## config.mk

```make
export PLATFORM = ihp-sg13g2
export DESIGN_NAME = fft_butterfly
export DESIGN_NICKNAME = d
export VERILOG_FILES = /design/src/rtl/fft_butterfly.sv
export SDC_FILE = /design/constraint.sdc
export NUM_CORES = 1
export LEC_CHECK = 0
export BUFFER_PORTS_ARGS = -buffer_cell sg13g2_buf_2
export CORE_ASPECT_RATIO = 1.2
export CORE_MARGIN = 17
export CORE_UTILIZATION = 42
export CTS_CLUSTER_DIAMETER = 120
export CTS_CLUSTER_SIZE = 4
export DETAILED_ROUTE_END_ITERATION = 10
export REMOVE_ABC_BUFFERS = 1
export SLEW_MARGIN = 20
export SYNTH_ARGS = -nofsm -noshare
export SYNTH_HDL_FRONTEND = slang
export SYNTH_SLANG_ARGS = --single-unit
```

## constraint.sdc

```tcl
create_clock -name clk -period 1.9 [get_ports clk]
set_input_delay 0 -clock clk [delete_from_list [all_inputs] [get_ports clk]]
set_output_delay 0 -clock clk [all_outputs]
set_load 0.01 [all_outputs]
```

## src/rtl/fft_butterfly.sv

```systemverilog
// Radix-2 DIT butterfly controller for the 32-point FFT stage.
// It latches an operand pair (A, B) and a twiddle index, looks up W in a
// ROM and drives the sequential twiddle multiplier with B and W. It then
// forms P = A + W*B and Q = A - W*B from the multiplier's W*B result.
//
// Handshake: an operand pair transfers on a clock edge where i_valid and
// o_ready are both high. o_ready is high only in IDLE, and i_valid is
// ignored in every other state. o_valid and o_err are single-cycle strobes
// and have no back-pressure. The multiplier result is taken on the first
// sampled i_tw_valid, from the second WAIT cycle on.
module fft_butterfly #(
  parameter int SCALE   = 1,
  parameter int TIMEOUT = 64
) (
  input  logic       clk,
  input  logic       rst_n,
  input  logic       i_valid,
  output logic       o_ready,
  input  logic [7:0] i_a_re,
  input  logic [7:0] i_a_im,
  input  logic [7:0] i_b_re,
  input  logic [7:0] i_b_im,
  input  logic [3:0] i_k,
  output logic       o_tw_start,
  output logic [7:0] o_tw_x,
  output logic [7:0] o_tw_y,
  output logic [7:0] o_tw_c,
  output logic [8:0] o_tw_cps,
  output logic [8:0] o_tw_cms,
  input  logic [7:0] i_tw_re,
  input  logic [7:0] i_tw_im,
  input  logic       i_tw_valid,
  output logic [7:0] o_p_re,
  output logic [7:0] o_p_im,
  output logic [7:0] o_q_re,
  output logic [7:0] o_q_im,
  output logic       o_valid,
  output logic       o_err
);

  localparam int CW = $clog2(TIMEOUT + 1);

  typedef enum logic [1:0] {IDLE, START, WAIT, OUT} state_t;

  state_t        state, state_n;
  logic [CW-1:0] cnt;
  logic          accept;
  logic          take_res;
  logic          start_c;
  logic          err_c;

  logic [7:0]    a_re, a_im;
  logic [7:0]    tw_x, tw_y, tw_c;
  logic [8:0]    tw_cps, tw_cms;
  logic [7:0]    p_re, p_im, q_re, q_im;

  logic [25:0]   rom_word;
  logic [7:0]    rom_c;
  logic [8:0]    rom_cps, rom_cms;

  logic signed [8:0] sum_p_re, sum_p_im, sum_q_re, sum_q_im;

  // Narrow a 9-bit butterfly sum to 8 bits: halve (arithmetic shift) or saturate.
  function automatic logic [7:0] fit(input logic signed [8:0] s);
    if (SCALE != 0)
      return s[8:1];
    else if (s > 9'sd127)
      return 8'h7f;
    else if (s < -9'sd128)
      return 8'h80;
    else
      return s[7:0];
  endfunction

  // Twiddle ROM {c, c+s, c-s}: c = round(128 cos t) clipped, s = -round(128 sin t), t = 2*pi*k/32.
  always_comb begin
    rom_word = '0;
    case (i_k)
      4'd0:  rom_word = {8'sd127,   9'sd127,   9'sd127};
      4'd1:  rom_word = {8'sd126,   9'sd101,   9'sd151};
      4'd2:  rom_word = {8'sd118,   9'sd69,    9'sd167};
      4'd3:  rom_word = {8'sd106,   9'sd35,    9'sd177};
      4'd4:  rom_word = {8'sd91,    9'sd0,     9'sd182};
      4'd5:  rom_word = {8'sd71,   -9'sd35,    9'sd177};
      4'd6:  rom_word = {8'sd49,   -9'sd69,    9'sd167};
      4'd7:  rom_word = {8'sd25,   -9'sd101,   9'sd151};
      4'd8:  rom_word = {8'sd0,    -9'sd128,   9'sd128};
      4'd9:  rom_word = {-8'sd25,  -9'sd151,   9'sd101};
      4'd10: rom_word = {-8'sd49,  -9'sd167,   9'sd69};
      4'd11: rom_word = {-8'sd71,  -9'sd177,   9'sd35};
      4'd12: rom_word = {-8'sd91,  -9'sd182,   9'sd0};
      4'd13: rom_word = {-8'sd106, -9'sd177,  -9'sd35};
      4'd14: rom_word = {-8'sd118, -9'sd167,  -9'sd69};
      4'd15: rom_word = {-8'sd126, -9'sd151,  -9'sd101};
      default: rom_word = '0;
    endcase
  end

  assign rom_c   = rom_word[25:18];
  assign rom_cps = rom_word[17:9];
  assign rom_cms = rom_word[8:0];

  // 9-bit butterfly sums against the live multiplier result.
  assign sum_p_re = $signed({a_re[7], a_re}) + $signed({i_tw_re[7], i_tw_re});
  assign sum_p_im = $signed({a_im[7], a_im}) + $signed({i_tw_im[7], i_tw_im});
  assign sum_q_re = $signed({a_re[7], a_re}) - $signed({i_tw_re[7], i_tw_re});
  assign sum_q_im = $signed({a_im[7], a_im}) - $signed({i_tw_im[7], i_tw_im});

  // State register; reset aborts any butterfly in flight.
  always_ff @(posedge clk or negedge rst_n) begin
    if (!rst_n) state <= IDLE;
    else        state <= state_n;
  end

  // Next state and strobes; cnt == 0 marks the blanked first WAIT cycle.
  always_comb begin
    state_n  = state;
    accept   = 1'b0;
    take_res = 1'b0;
    start_c  = 1'b0;
    err_c    = 1'b0;
    case (state)
      IDLE: begin
        if (i_valid) begin
          accept  = 1'b1;
          state_n = START;
        end
      end
      START: begin
        start_c = 1'b1;
        state_n = WAIT;
      end
      WAIT: begin
        if ((cnt != '0) && i_tw_valid) begin
          take_res = 1'b1;
          state_n  = OUT;
        end else if (cnt == CW'(TIMEOUT - 1)) begin
          err_c   = 1'b1;
          state_n = IDLE;
        end
      end
      OUT: begin
        state_n = IDLE;
      end
      default: state_n = IDLE;
    endcase
  end

  // Wait counter: cleared in START, counts WAIT cycles.
  always_ff @(posedge clk or negedge rst_n) begin
    if (!rst_n)              cnt <= '0;
    else if (state == START) cnt <= '0;
    else if (state == WAIT)  cnt <= cnt + 1'b1;
  end

  // Operand latch, ROM register and result register.
  always_ff @(posedge clk or negedge rst_n) begin
    if (!rst_n) begin
      a_re   <= '0;
      a_im   <= '0;
      tw_x   <= '0;
      tw_y   <= '0;
      tw_c   <= '0;
      tw_cps <= '0;
      tw_cms <= '0;
      p_re   <= '0;
      p_im   <= '0;
      q_re   <= '0;
      q_im   <= '0;
    end else begin
      if (accept) begin
        a_re   <= i_a_re;
        a_im   <= i_a_im;
        tw_x   <= i_b_re;
        tw_y   <= i_b_im;
        tw_c   <= rom_c;
        tw_cps <= rom_cps;
        tw_cms <= rom_cms;
      end
      if (take_res) begin
        p_re <= fit(sum_p_re);
        p_im <= fit(sum_p_im);
        q_re <= fit(sum_q_re);
        q_im <= fit(sum_q_im);
      end
    end
  end

  assign o_ready    = (state == IDLE);
  assign o_tw_start = start_c;
  assign o_valid    = (state == OUT);
  assign o_err      = err_c;
  assign o_tw_x     = tw_x;
  assign o_tw_y     = tw_y;
  assign o_tw_c     = tw_c;
  assign o_tw_cps   = tw_cps;
  assign o_tw_cms   = tw_cms;
  assign o_p_re     = p_re;
  assign o_p_im     = p_im;
  assign o_q_re     = q_re;
  assign o_q_im     = q_im;

endmodule

```

# [Word level (Yosys, flattened, before mapping)]
# Memories as Yosys holds them, arrays and structs flattened. A register that Yosys moved wholly into a read port is not among the register bits.
# Index checks and enable logic that the tools add are counted.
[totals] output_inout_bits=78 word_cells=42 n_memories=1 input_bits=56 rom_bits=416 reg_bits=73
[mem_list] memory="(no name shown)" words=16 word_bits=26 read_ports=1 rd_clocked_by_memory_dff=1 write_ports=0 line_no="78" rtl="case (i_k)"
[classes] eq_ne=6 n_reduce_logical=6 n_mux=14 add_sub_neg=5
[op_table] op="adder 8 x 8 -> 9 bit" count=2
[op_table] op="subtractor 8 x 8 -> 9 bit" count=2
[op_table] op="2-to-1 mux 7 bit" count=2
[op_table] op="2-to-1 mux 1 bit" count=8
[op_table] op="one-hot mux 2 bit (4 select lines)" count=1
[op_table] op="adder 7 x 1 -> 7 bit (second input constant)" count=1
[op_table] op="== test 7 x 6 -> 1 bit (second input constant)" count=1
[op_table] op="nonzero test 7 bit" count=1
[op_table] op="2-to-1 mux 2 bit" count=3
[op_table] op="== test 2 bit (second input constant)" count=2
[op_table] op="inequality test 3 bit (second input constant)" count=1
[op_table] op="== test 2 x 1 -> 1 bit (second input constant)" count=1
[op_table] op="logical NOT 2 bit" count=1
[op_table] op="inequality test 2 bit (second input constant)" count=1
[op_table] op="AND reduction 2 bit" count=1
[op_table] op="nonzero test 2 bit" count=1
[op_table] op="logical AND 1 bit" count=1
[op_table] op="logical NOT 1 bit" count=1

# [Logic depth before layout (Yosys ltp)]
# Gate-level depths: netlist of run 1.
[logic_depth] ltp_word=4 ltp_mapped=9 ltp_nobuf=7

# [Worst setup path before layout of run 1]
# OpenSTA, ideal clock, no wires.
[synth_path] path_type="reg2reg" start="register a_re[1]" end="register p_re[6] (netlist: o_p_re[6])" stages_incl_launch_ff=9 arrival_ps=1034 synth_period_minus_slack_ps=1155 required_ps=1779 path_buffers=1 setup_ps=121 setup_slack_ps=745 cell_sequence="dfrbpq_1 buf_8 a22oi_1 o21ai_1 o21ai_1 a221oi_1 o21ai_1 or3_1 nand3_1"
[synth_between] elab_chain_len=1
[synth_lines] element="start: declaration" line_no="52" rtl="logic [7:0] a_re, a_im;"
[synth_lines] element="start signal: assignment" line_no="172" rtl="a_re <= i_a_re;"
[synth_lines] element="adder 8 x 8 -> 9 bit" line_no="104" rtl="assign sum_p_re = $signed({a_re[7], a_re}) + $signed({i_tw_re[7], i_tw_re});"
[synth_lines] element="end signal: assignment" line_no="181" rtl="p_re <= fit(sum_p_re);"
[synth_lines] element="end: declaration" line_no="55" rtl="logic [7:0] p_re, p_im, q_re, q_im;"
# No other way between the ends.
# A chain may end at the register's enable or synchronous reset.

# [Final worst setup path of run 1]
[layout_path] start="register cnt[4]" end="register p_re[1] (netlist: o_p_re[1])"
[layout_between] elab_chain_len=4
[layout_lines] element="start: declaration" line_no="46" rtl="logic [CW-1:0] cnt;"
[layout_lines] element="start signal: assignment" line_no="153" rtl="else if (state == WAIT) cnt <= cnt + 1'b1;"
[layout_lines] element="nonzero test 7 bit" line_no="134" rtl="if ((cnt != '0) && i_tw_valid) begin"
[layout_lines] element="logical AND 1 bit" line_no="134"
[layout_lines] element="2-to-1 mux 1 bit" line_no="134"
[layout_lines] element="2-to-1 mux 1 bit" line_no="122" rtl="case (state)"
# No other way between the ends.

==> results of run 1 <==
[kinds of logic (layout without fill, tap and decap cells)]
| kind of cell | count (synthesis) | in the layout | share of synthesized area (%) |
|---|---|---|---|
| compound gates | 146 | 146 | 14.6 |
| xor+xnor | 39 | 39 | 5.72 |
| buf+inv | 74 | 287 | 6.14 |
| flops | 98 | 98 | 48.5 |
| mux | 35 | 35 | 6.42 |
| simple gates | 216 | 216 | 18.6 |
[power breakdown]
group,internal (uW),switching [uW]
registers,4140,472
clock network,1280,648
logic,1470,1550
[state kept, by name, summed over array words and instances (netlist names)]
name      flops
o_tw_cps      9
a_im          8
a_re          8
o_p_im        8
o_p_re        8
o_q_im        8
o_q_re        8
o_tw_c        8
o_tw_cms      8
o_tw_x        8
o_tw_y        8
cnt           7
state         2
[per-stage QoR]
stage               TNS, ps  worst slack (ps)
floorplan            -19420              -405
global placement          0               558
detailed placement        0               517
CTS                       0               463
global route              0               333
finish                    0               504
[worst max-delay path, delay by kind of cell (launching register included)]
| family | cells | cell delay, ps |
|---|---|---|
| AO/OA/AOI/OAI | 2 | 210 |
| buffers and inverters | 3 | 490 |
| flip-flops | 1 | 230 |
| AND/OR/NAND/NOR | 3 | 340 |
[placed cells by master (no fill, tap or decap), types with 11 or more instances in the layout]
master and n:
xnor2_1 24, buf_2 135, nor3_1 11, dlygate4sd3_1 43
mux2_1 35, xor2_1 15, o21ai_1 82, buf_16 16
nand4_1 12, nand2b_1 15, a221oi_1 12, inv_1 37
nor2b_1 13, nor2_1 33, nand2_1 73, buf_1 54
and2_1 14, a21oi_1 32, a21o_1 11, nand3_1 24
dfrbpq_1 98
[per-layer routing]
layer | wire length [um] | track usage (%)
Metal4 | 564 | 0.114
Metal2 | 11600 | 20.9
Metal5 | 0 | 0
Metal3 | 8700 | 11.6
[cell type report]
class | instances | area (um2) | area share, %
multi-input combinational | 436 | 4480 | 35.7
sequential | 98 | 4800 | 38.2
clock inverter | 14 | 76.2 | 0.606
timing repair buffer | 232 | 2320 | 18.5
clock buffer | 17 | 749 | 5.96
inverter | 24 | 136 | 1.08
[worst paths after layout]
check                      slack, ps                    end  cells after the start                   from
max in group asynchronous       1240  o_p_re[1]$_DFFE_PN0P_                      4                  rst_n
max                              500  o_p_re[1]$_DFFE_PN0P_                      8     cnt[4]$_DFFE_PN0P_
min reg2reg                      280  o_tw_c[7]$_DFFE_PN0P_                      2  o_tw_c[7]$_DFFE_PN0P_
max reg2reg                      500  o_p_re[1]$_DFFE_PN0P_                      8     cnt[4]$_DFFE_PN0P_
min in group asynchronous         90  o_tw_c[5]$_DFFE_PN0P_                      2                  rst_n
min                               40  o_q_im[2]$_DFFE_PN0P_                      4             i_tw_im[2]
==> metrics.txt, run 1 <==
port bufs=133; Placed Instances=747; yosys warns=1; CTS sink count=~100; main flop type after synthesis=dfrbpq_1; later-pin clock latency in the skew report=between 300 and 400 ps; DRT antenna net count=0; TritonCTS clock tree=done; Die Area=about 0.035 mm2; maximum level of the CTS H-tree=4; Hold WS=35.7 ps; slowest CP cell=dfrbpq_1; Worst Hold Class=in -> reg; final setup fails=0; crit-path most repeated cell=buf_1; Synth top area share=approximately 49%; nature of the critical path endpoint=flip-flop; Area contributors post-synth=dfrbpq_1 49%, o21ai_1 7.5%, mux2_1 6.4%; DR pass1 iterations=4; leading area contributor after synthesis=dfrbpq_1; failing checks=max-fanout violations; Non-Filler Instances=821; critical path type=reg -> reg; final-report hold violation count=0; largest net degree at the start of global routing=17; Max Cap Viol=0; CP Cell Sequence=nor4_1, a21oi_1, nand2_1, buf_1, buf_1, buf_1, nand2_1, o21ai_1; chip width=approximately 170 um; crit path max fanout=8; most frequent cell after synthesis=dfrbpq_1; Clock Path Buffers=2; Well Taps=0; vias=approximately 5000; IR drop worst, VDD=between 8000 and 9000 uV; Max Clock Skew=32.4 ps; synth unique cells=31; Post-synth top cells=98 x dfrbpq_1, 82 x o21ai_1, 73 x nand2_1; Worst slew margin=88.0%; I/O Pins=roughly 130; Area growth syn-to-layout=27.0%; Final nets=just under 900; GP Congestion=about 0.51; post-layout minimum cycle time=1400 ps; RSZ-0062 raised after global routing=no; clk slew on worst S/H paths=approximately 30 ps; max-fanout violation count=1; DR DRC count=0; antenna cells=0; overall power=9560 uW; leakage=0.725 uW; max incr delay on CP=230 ps; CTS Hold Buffers Added=40; crit share post-route=between 70% and 80%; WL final=between 20000 and 25000 um; Power Density=761 mW/mm2; Wirelength per Cell=25.4 um; setup bufs post-CTS=0; initial antenna violation count=0; CTS buffer count=17; worst path required time=approximately 2100 ps; first-pass GRT wire length=~32000 um; Seq/Total Area, Yosys=around 49%; Slew Limit Fails=0; core footprint=~0.023 mm2; flops & latches, synth=98; arrival time worst endpoint=about 1600 ps; chip height=202 um; share of cells above drive strength 1=19.0%; Startpoint Class=flip-flop; Mapped Area=0.00989 mm2; total grt overflow=0; Initial Util=between 40% and 50%; Row Count=43; Core Util, Final=55.3%; Final Instance Area=roughly 0.013 mm2; Max Clk Rate=around 0.7 GHz; Mean Syn Cell Area=roughly 16 um2; outcome=complete, but fails checks; drt via density=around 6.0; Final HPWL DP=16100 um; Root Driver=buf_8; Fill cells=roughly 1200; Mapped Cells=~610; DRT iter0 DRCs=around 260; DP Area=~0.011 mm2; vias in the first global route=approximately 4900; post-cts gate resize count=0; Tightest Pin Transition=between 300 and 400 ps; Total GRT Usage=7.90%
No activity file was read; power rests on OpenSTA's default activity.
==> run 2: changes to the inputs <==
PLACE_DENSITY = 0.67   (was unset)
clock period = 1.14 ns   (was 1.9 ns; I/O delays follow)
==> metrics.txt, run 2 (synthesis results as in run 1) <==
drt via density=5.78 (was 6.04); Final nets=935 (was 865); Initial Util=43.6% (unchanged); leakage=0.689 uW (was 0.725 uW); Startpoint Class=flip-flop (unchanged); DRT antenna net count=0 (unchanged); most frequent cells in the layout=158 x buf_2, 93 x buf_1, 89 x dfrbpq_1, 82 x o21ai_1, 71 x nand2_1 (was 135 x buf_2, 98 x dfrbpq_1, 82 x o21ai_1, 73 x nand2_1, 54 x buf_1); switching share of power=28.1% (was 27.9%); Final WS setup=-128 ps (was 504 ps); clk slew on worst S/H paths=30 ps (about the same); final setup TNS=-885 ps (was 0 ps); slowest CP cell=a221oi_1 (was dfrbpq_1); area occupied by registers=0.00482 mm2 (was 0.00480 mm2); Largest register FFs=9 (unchanged); vias=5153 (was 4962); post-layout minimum cycle time=1270 ps (was 1400 ps); Worst Hold Class=in -> reg (unchanged); total grt overflow=0 (unchanged); I/O Pins=134 (unchanged); worst path required time=1310 ps (was 2060 ps); largest net degree at the start of global routing=17 (unchanged); crit share post-route=111% (was 73.5%); Metal4 routed WL=559 um (was 564 um); DR pass1 iterations=4 (unchanged); Root Driver=buf_8 (unchanged); critical path type=reg -> reg (unchanged); Metal2 Wirelength=12000 um (was 11600 um); Total GRT Usage=8.26% (was 7.90%); CTS sink count=98 (unchanged); Well Taps=0 (unchanged); Final HPWL DP=16700 um (was 16100 um); Max Clock Skew=2.51 ps (was 32.4 ps); multi-input logic area=0.00457 mm2 (was 0.00448 mm2); CTS buffer count=17 (unchanged); sequential share of power=45.6% (was 48.2%); Area growth syn-to-layout=34.8% (was 27.0%); max-fanout violation count=1 (unchanged); first-pass GRT wire length=34200 um (was 32400 um); Die Area=0.0352 mm2 (unchanged); share of cells above drive strength 1=24.0% (was 19.0%); overall power=16700 uW (was 9560 uW); combinational power share=35.2% (was 31.6%); Tightest Pin Transition=284 ps (was 301 ps); Slew Limit Fails=0 (unchanged); crit-path most repeated cell=o21ai_1 (was buf_1); routed wl Metal3=9100 um (was 8700 um); Wirelength per Cell=24.3 um (was 25.4 um); CP bufs+invs=1 (was 3); highest metal used=Metal4 (unchanged); top cell family by delay on the critical path=compound AO/OA/AOI/OAI gates (was buffers and inverters); Power Density=1250 mW/mm2 (was 761 mW/mm2); core footprint=0.0227 mm2 (unchanged); DR DRC count=0 (unchanged); failing checks=max-fanout violations, negative setup slack (was max-fanout violations); later-pin clock latency in the skew report=300 ps (was 310 ps); switching pwr=4690 uW (was 2670 uW); initial antenna violation count=0 (unchanged); port bufs=133 (unchanged); maximum level of the CTS H-tree=4 (unchanged); DRT iter0 DRCs=351 (was 264); Clk pwr share=19.2% (was 20.2%); IR drop worst, VDD=17900 uV (was 8640 uV); Final Instance Area=0.0133 mm2 (was 0.0126 mm2); Max Clk Rate=0.789 GHz (was 0.716 GHz); TritonCTS clock tree=done (unchanged); internal power=12000 uW (was 6890 uW); antenna cells=0 (unchanged); CP Cell Sequence=a22oi_1, o21ai_1, o21ai_1, a221oi_1, o21ai_1, buf_1, nand4_1, nand3_1 (was nor4_1, a21oi_1, nand2_1, buf_1, buf_1, buf_1, nand2_1, o21ai_1); Fill cells=1197 (was 1239); chip height=202 um (unchanged); outcome=complete, but fails checks (unchanged); final setup fails=13 (was 0); Row Count=43 (unchanged); commonest non-fill, non-tap cell in the layout=buf_2 (unchanged); Max Cap Viol=0 (unchanged); Clock Path Buffers=2 (unchanged); RSZ-0062 raised after global routing=yes (was no); chip width=174 um (unchanged); DP Area=0.0116 mm2 (was 0.0110 mm2); Worst slew margin=88.7% (was 88.0%); final-report hold violation count=0 (unchanged); GP Congestion=0.523 (was 0.510); WL final=21700 um (was 20800 um); nature of the critical path endpoint=flip-flop (unchanged); arrival time worst endpoint=1440 ps (was 1560 ps); crit path max fanout=4 (was 8); vias in the first global route=5231 (was 4877); max incr delay on CP=240 ps (was 230 ps)
==> run 2: final cells by class <==
class	count	area share, %
flip-flops and latches	98	36.1
clock buffers	17	5.62
inverters	24	1.13
clock inverters	14	0.571
repair buffers	302	22.3
multi-input cells	436	34.2
==> run 2: power groups by stage <==
stage	logic (uW)	registers [uW]	clock network (uW)
after floorplan	2920	7820	0
after global placement	5410	7580	0
after detailed placement	5530	7630	0
after CTS	5770	7620	3290
after global routing	6500	7780	3400
final	5900	7620	3210
==> run 2: worst register-to-register path, stage delays in order (launching register included) <==
cell and delay, ps:
dfrbpq_2 210, a22oi_1 90, o21ai_1 110, o21ai_1 100, a221oi_1 240, o21ai_1 180, buf_1 100, nand4_1 40
nand3_1 80
==> run 2: worst paths after layout <==
path                                        from                      end  slack [ps]  cells past startpoint
setup / recovery             a_re[1]$_DFFE_PN0P_    o_p_re[6]$_DFFE_PN0P_        -130                      8
hold / removal                        i_tw_im[0]    o_q_im[0]$_DFFE_PN0P_          20                      4
setup reg to reg             a_re[1]$_DFFE_PN0P_    o_p_re[6]$_DFFE_PN0P_        -130                      8
hold reg to reg            o_p_im[1]$_DFFE_PN0P_    o_p_im[1]$_DFFE_PN0P_         280                      2
max in group asynchronous                  rst_n    o_q_im[0]$_DFFE_PN0P_         300                      4
min in group asynchronous                  rst_n  o_tw_cms[7]$_DFFE_PN0P_         350                      2
==> run 2: metal layers <==
layer   GRT usage (%)  vias to the layer above
Metal1              -                     2717
Metal2           21.8                     2315
Metal3           12.3                      121
Metal4              0                        0
Metal5              0                        -
==> run 2: through the flow <==
| step | hold WS, ps | utilization, % | worst slack (ps) | cells |
|---|---|---|---|---|
| after floorplan | 97.0 | - | -1170 | 558 |
| after global routing | 21.9 | 58.8 | -239 | 891 |
| final | 18.7 | 58.8 | -128 | 891 |
| after global placement | 193 | 51.0 | -42.9 | 803 |
| after detailed placement | 194 | 51.0 | -93.0 | 803 |
| after CTS | 0.116 | 58.1 | -84.2 | 884 |
==> run 2: what timing repair did <==
| action | 4_1_cts | 5_1_grt |
|---|---|---|
| gates cloned | 0 | 0 |
| hold buffers | 41 | 0 |
| resized for setup | 13 | 28 |
| setup endpoints to repair | 15 | 34 |
| hold endpoints to repair | 44 | 0 |
| setup buffers | 9 | 9 |
| pin swaps | 33 | 25 |
==> run 3: changes to the inputs <==
PLACE_DENSITY = 0.64   (was 0.67)
==> metrics.txt, run 3 (synthesis results as in run 1) <==
commonest non-fill, non-tap cell in the layout=buf_2 (unchanged); initial antenna violation count=0 (unchanged); CP Cell Sequence=buf_1, a22oi_1, o21ai_1, o21ai_1, a221oi_1, o21ai_1, or3_1, nand3_1 (was a22oi_1, o21ai_1, o21ai_1, a221oi_1, o21ai_1, buf_1, nand4_1, nand3_1); crit path max fanout=4 (unchanged); final-report hold violation count=0 (unchanged); core footprint=0.0227 mm2 (unchanged); pre-CTS setup slack=-115 ps (was -93.0 ps); Total GRT Usage=8.16% (was 8.26%); top cell family by delay on the critical path=compound AO/OA/AOI/OAI gates (unchanged); Die Area=0.0352 mm2 (unchanged); CTS buffer count=17 (unchanged); total grt overflow=0 (unchanged); vias in the first global route=5238 (was 5231); CP Depth=8 (unchanged); Placed Instances=796 (was 803); Slew Limit Fails=0 (unchanged); Non-Filler Instances=883 (was 891); failing checks=max-fanout violations, negative setup slack (unchanged); Clock Path Buffers=2 (unchanged); final setup TNS=-534 ps (was -885 ps); later-pin clock latency in the skew report=310 ps (was 300 ps); Max Clock Skew=24.5 ps (was 2.51 ps); RSZ-0062 raised after global routing=yes (unchanged); R2R setup slack=-80 ps (was -130 ps); Worst slew margin=89.1% (was 88.7%); chip height=202 um (unchanged); CP startpoint=a_re[1]$_DFFE_PN0P_ (unchanged); Final WS setup=-84.7 ps (was -128 ps); Row Count=43 (unchanged); Wirelength per Cell=24.2 um (was 24.3 um); outcome=complete, but fails checks (unchanged); Fill cells=1188 (was 1197); max-fanout violation count=1 (unchanged); worst path required time=1310 ps (about the same); TritonCTS clock tree=done (unchanged); Final nets=927 (was 935); first-pass GRT wire length=34000 um (was 34200 um); Area growth syn-to-layout=33.8% (was 34.8%); WL final=21400 um (was 21700 um); DR pass1 iterations=4 (unchanged); Largest register FFs=9 (unchanged); Critical Path Sink=o_p_re[6]$_DFFE_PN0P_ (unchanged); Tightest Pin Transition=273 ps (was 284 ps); crit share post-route=107% (was 111%); reg2reg path depth=8 (unchanged); crit-path most repeated cell=o21ai_1 (unchanged); critical path type=reg -> reg (unchanged); chip width=174 um (unchanged); arrival time worst endpoint=1400 ps (was 1440 ps); Initial Util=43.6% (unchanged); most frequent cells in the layout=148 x buf_2, 93 x buf_1, 89 x dfrbpq_1, 82 x o21ai_1, 72 x nand2_1 (was 158 x buf_2, 93 x buf_1, 89 x dfrbpq_1, 82 x o21ai_1, 71 x nand2_1); I/O Pins=134 (unchanged); Well Taps=0 (unchanged); DR DRC count=0 (unchanged); Max Cap Viol=0 (unchanged); CP bufs+invs=1 (unchanged); max incr delay on CP=200 ps (was 240 ps); clk slew on worst S/H paths=30 ps (about the same); RR Startpoint=a_re[1]$_DFFE_PN0P_ (unchanged); overall power=16600 uW (was 16700 uW); Root Driver=buf_8 (unchanged); slowest CP cell=dfrbpq_2 (was a221oi_1); antenna cells=0 (unchanged); port bufs=133 (unchanged); worst r2r dst=o_p_re[6]$_DFFE_PN0P_ (unchanged); nature of the critical path endpoint=flip-flop (unchanged); Worst Hold Class=in -> async (was in -> reg); final setup fails=13 (unchanged); share of cells above drive strength 1=23.2% (was 24.0%); DRT iter0 DRCs=347 (was 351); drt via density=5.84 (was 5.78); largest net degree at the start of global routing=17 (unchanged); Startpoint Class=flip-flop (unchanged); IR drop worst, VDD=21900 uV (was 17900 uV); Power Density=1260 mW/mm2 (was 1250 mW/mm2); post-layout minimum cycle time=1220 ps (was 1270 ps); vias=5159 (was 5153); DRT antenna net count=0 (unchanged); maximum level of the CTS H-tree=4 (unchanged); Final HPWL DP=16400 um (was 16700 um); GP Congestion=0.517 (was 0.523); CTS sink count=98 (unchanged); leakage=0.696 uW (was 0.689 uW); Max Clk Rate=0.817 GHz (was 0.789 GHz)
[run 3: worst register-to-register path: stages, from the launching register on]
cell and delay [ps]:
dfrbpq_2 200, buf_1 80, a22oi_1 90, o21ai_1 110
o21ai_1 80, a221oi_1 190, o21ai_1 150, or3_1 180
nand3_1 30
[run 3: how the worst min path moves through the flow]
stage / from / end / slack [ps] / cells past startpoint
2_1_floorplan: rst_n / a_im[0]$_DFFE_PN0P_ / 100 / 0
3_3_place_gp: i_a_re[3] / a_re[3]$_DFFE_PN0P_ / 190 / 2
3_5_place_dp: i_b_im[7] / o_tw_y[7]$_DFFE_PN0P_ / 190 / 2
4_1_cts: i_k[1] / o_tw_c[2]$_DFFE_PN0P_ / 10 / 4
5_1_grt: i_k[3] / o_tw_cps[4]$_DFFE_PN0P_ / 10 / 4
6_report: rst_n / o_tw_cps[4]$_DFFE_PN0P_ / 50 / 2
[run 3: what timing repair did]
action,4_1_cts,5_1_grt
resized for setup,19,20
setup buffers,11,5
setup endpoints to repair,33,22
hold buffers,39,1
pin swaps,36,18
endpoints found under the hold margin,41,1
[run 3: layer usage]
metal / routed length (um) / GRT usage (%) / vias to the layer above
Metal5: 0 / 0 / -
Metal4: 537 / 0.267 / 0
Metal3: 9050 / 12.4 / 118
Metal2: 11800 / 21.0 / 2346
Metal1: - / - / 2695
[run 3: through the flow]
stage | util (%) | area [um2] | hold WS (ps)
3_5_place_dp | 50.7 | 11500 | 194
4_1_cts | 57.7 | 13100 | 12.4
2_1_floorplan | - | 9420 | 97.0
5_1_grt | 58.3 | 13200 | 12.9
3_3_place_gp | 50.7 | 11500 | 193
6_report | 58.3 | 13200 | 46.1
[run 3: cell type report]
| type | count | area, um2 | share of cell area, % |
|---|---|---|---|
| inverters | 24 | 149 | 1.12 |
| repair buffers | 294 | 2900 | 21.9 |
| flip-flops and latches | 98 | 4820 | 36.4 |
| clock buffers | 17 | 749 | 5.66 |
| multi-input cells | 436 | 4550 | 34.4 |
| clock inverters | 14 | 76.2 | 0.576 |
[run 3: report_power, final]
| part | switching, uW | internal, uW | total, uW |
|---|---|---|---|
| combinational | 2850 | 2930 | 5780 |
| clock | 1070 | 2140 | 3210 |
| sequential | 720 | 6930 | 7650 |
| total | 4640 | 12000 | 16600 |
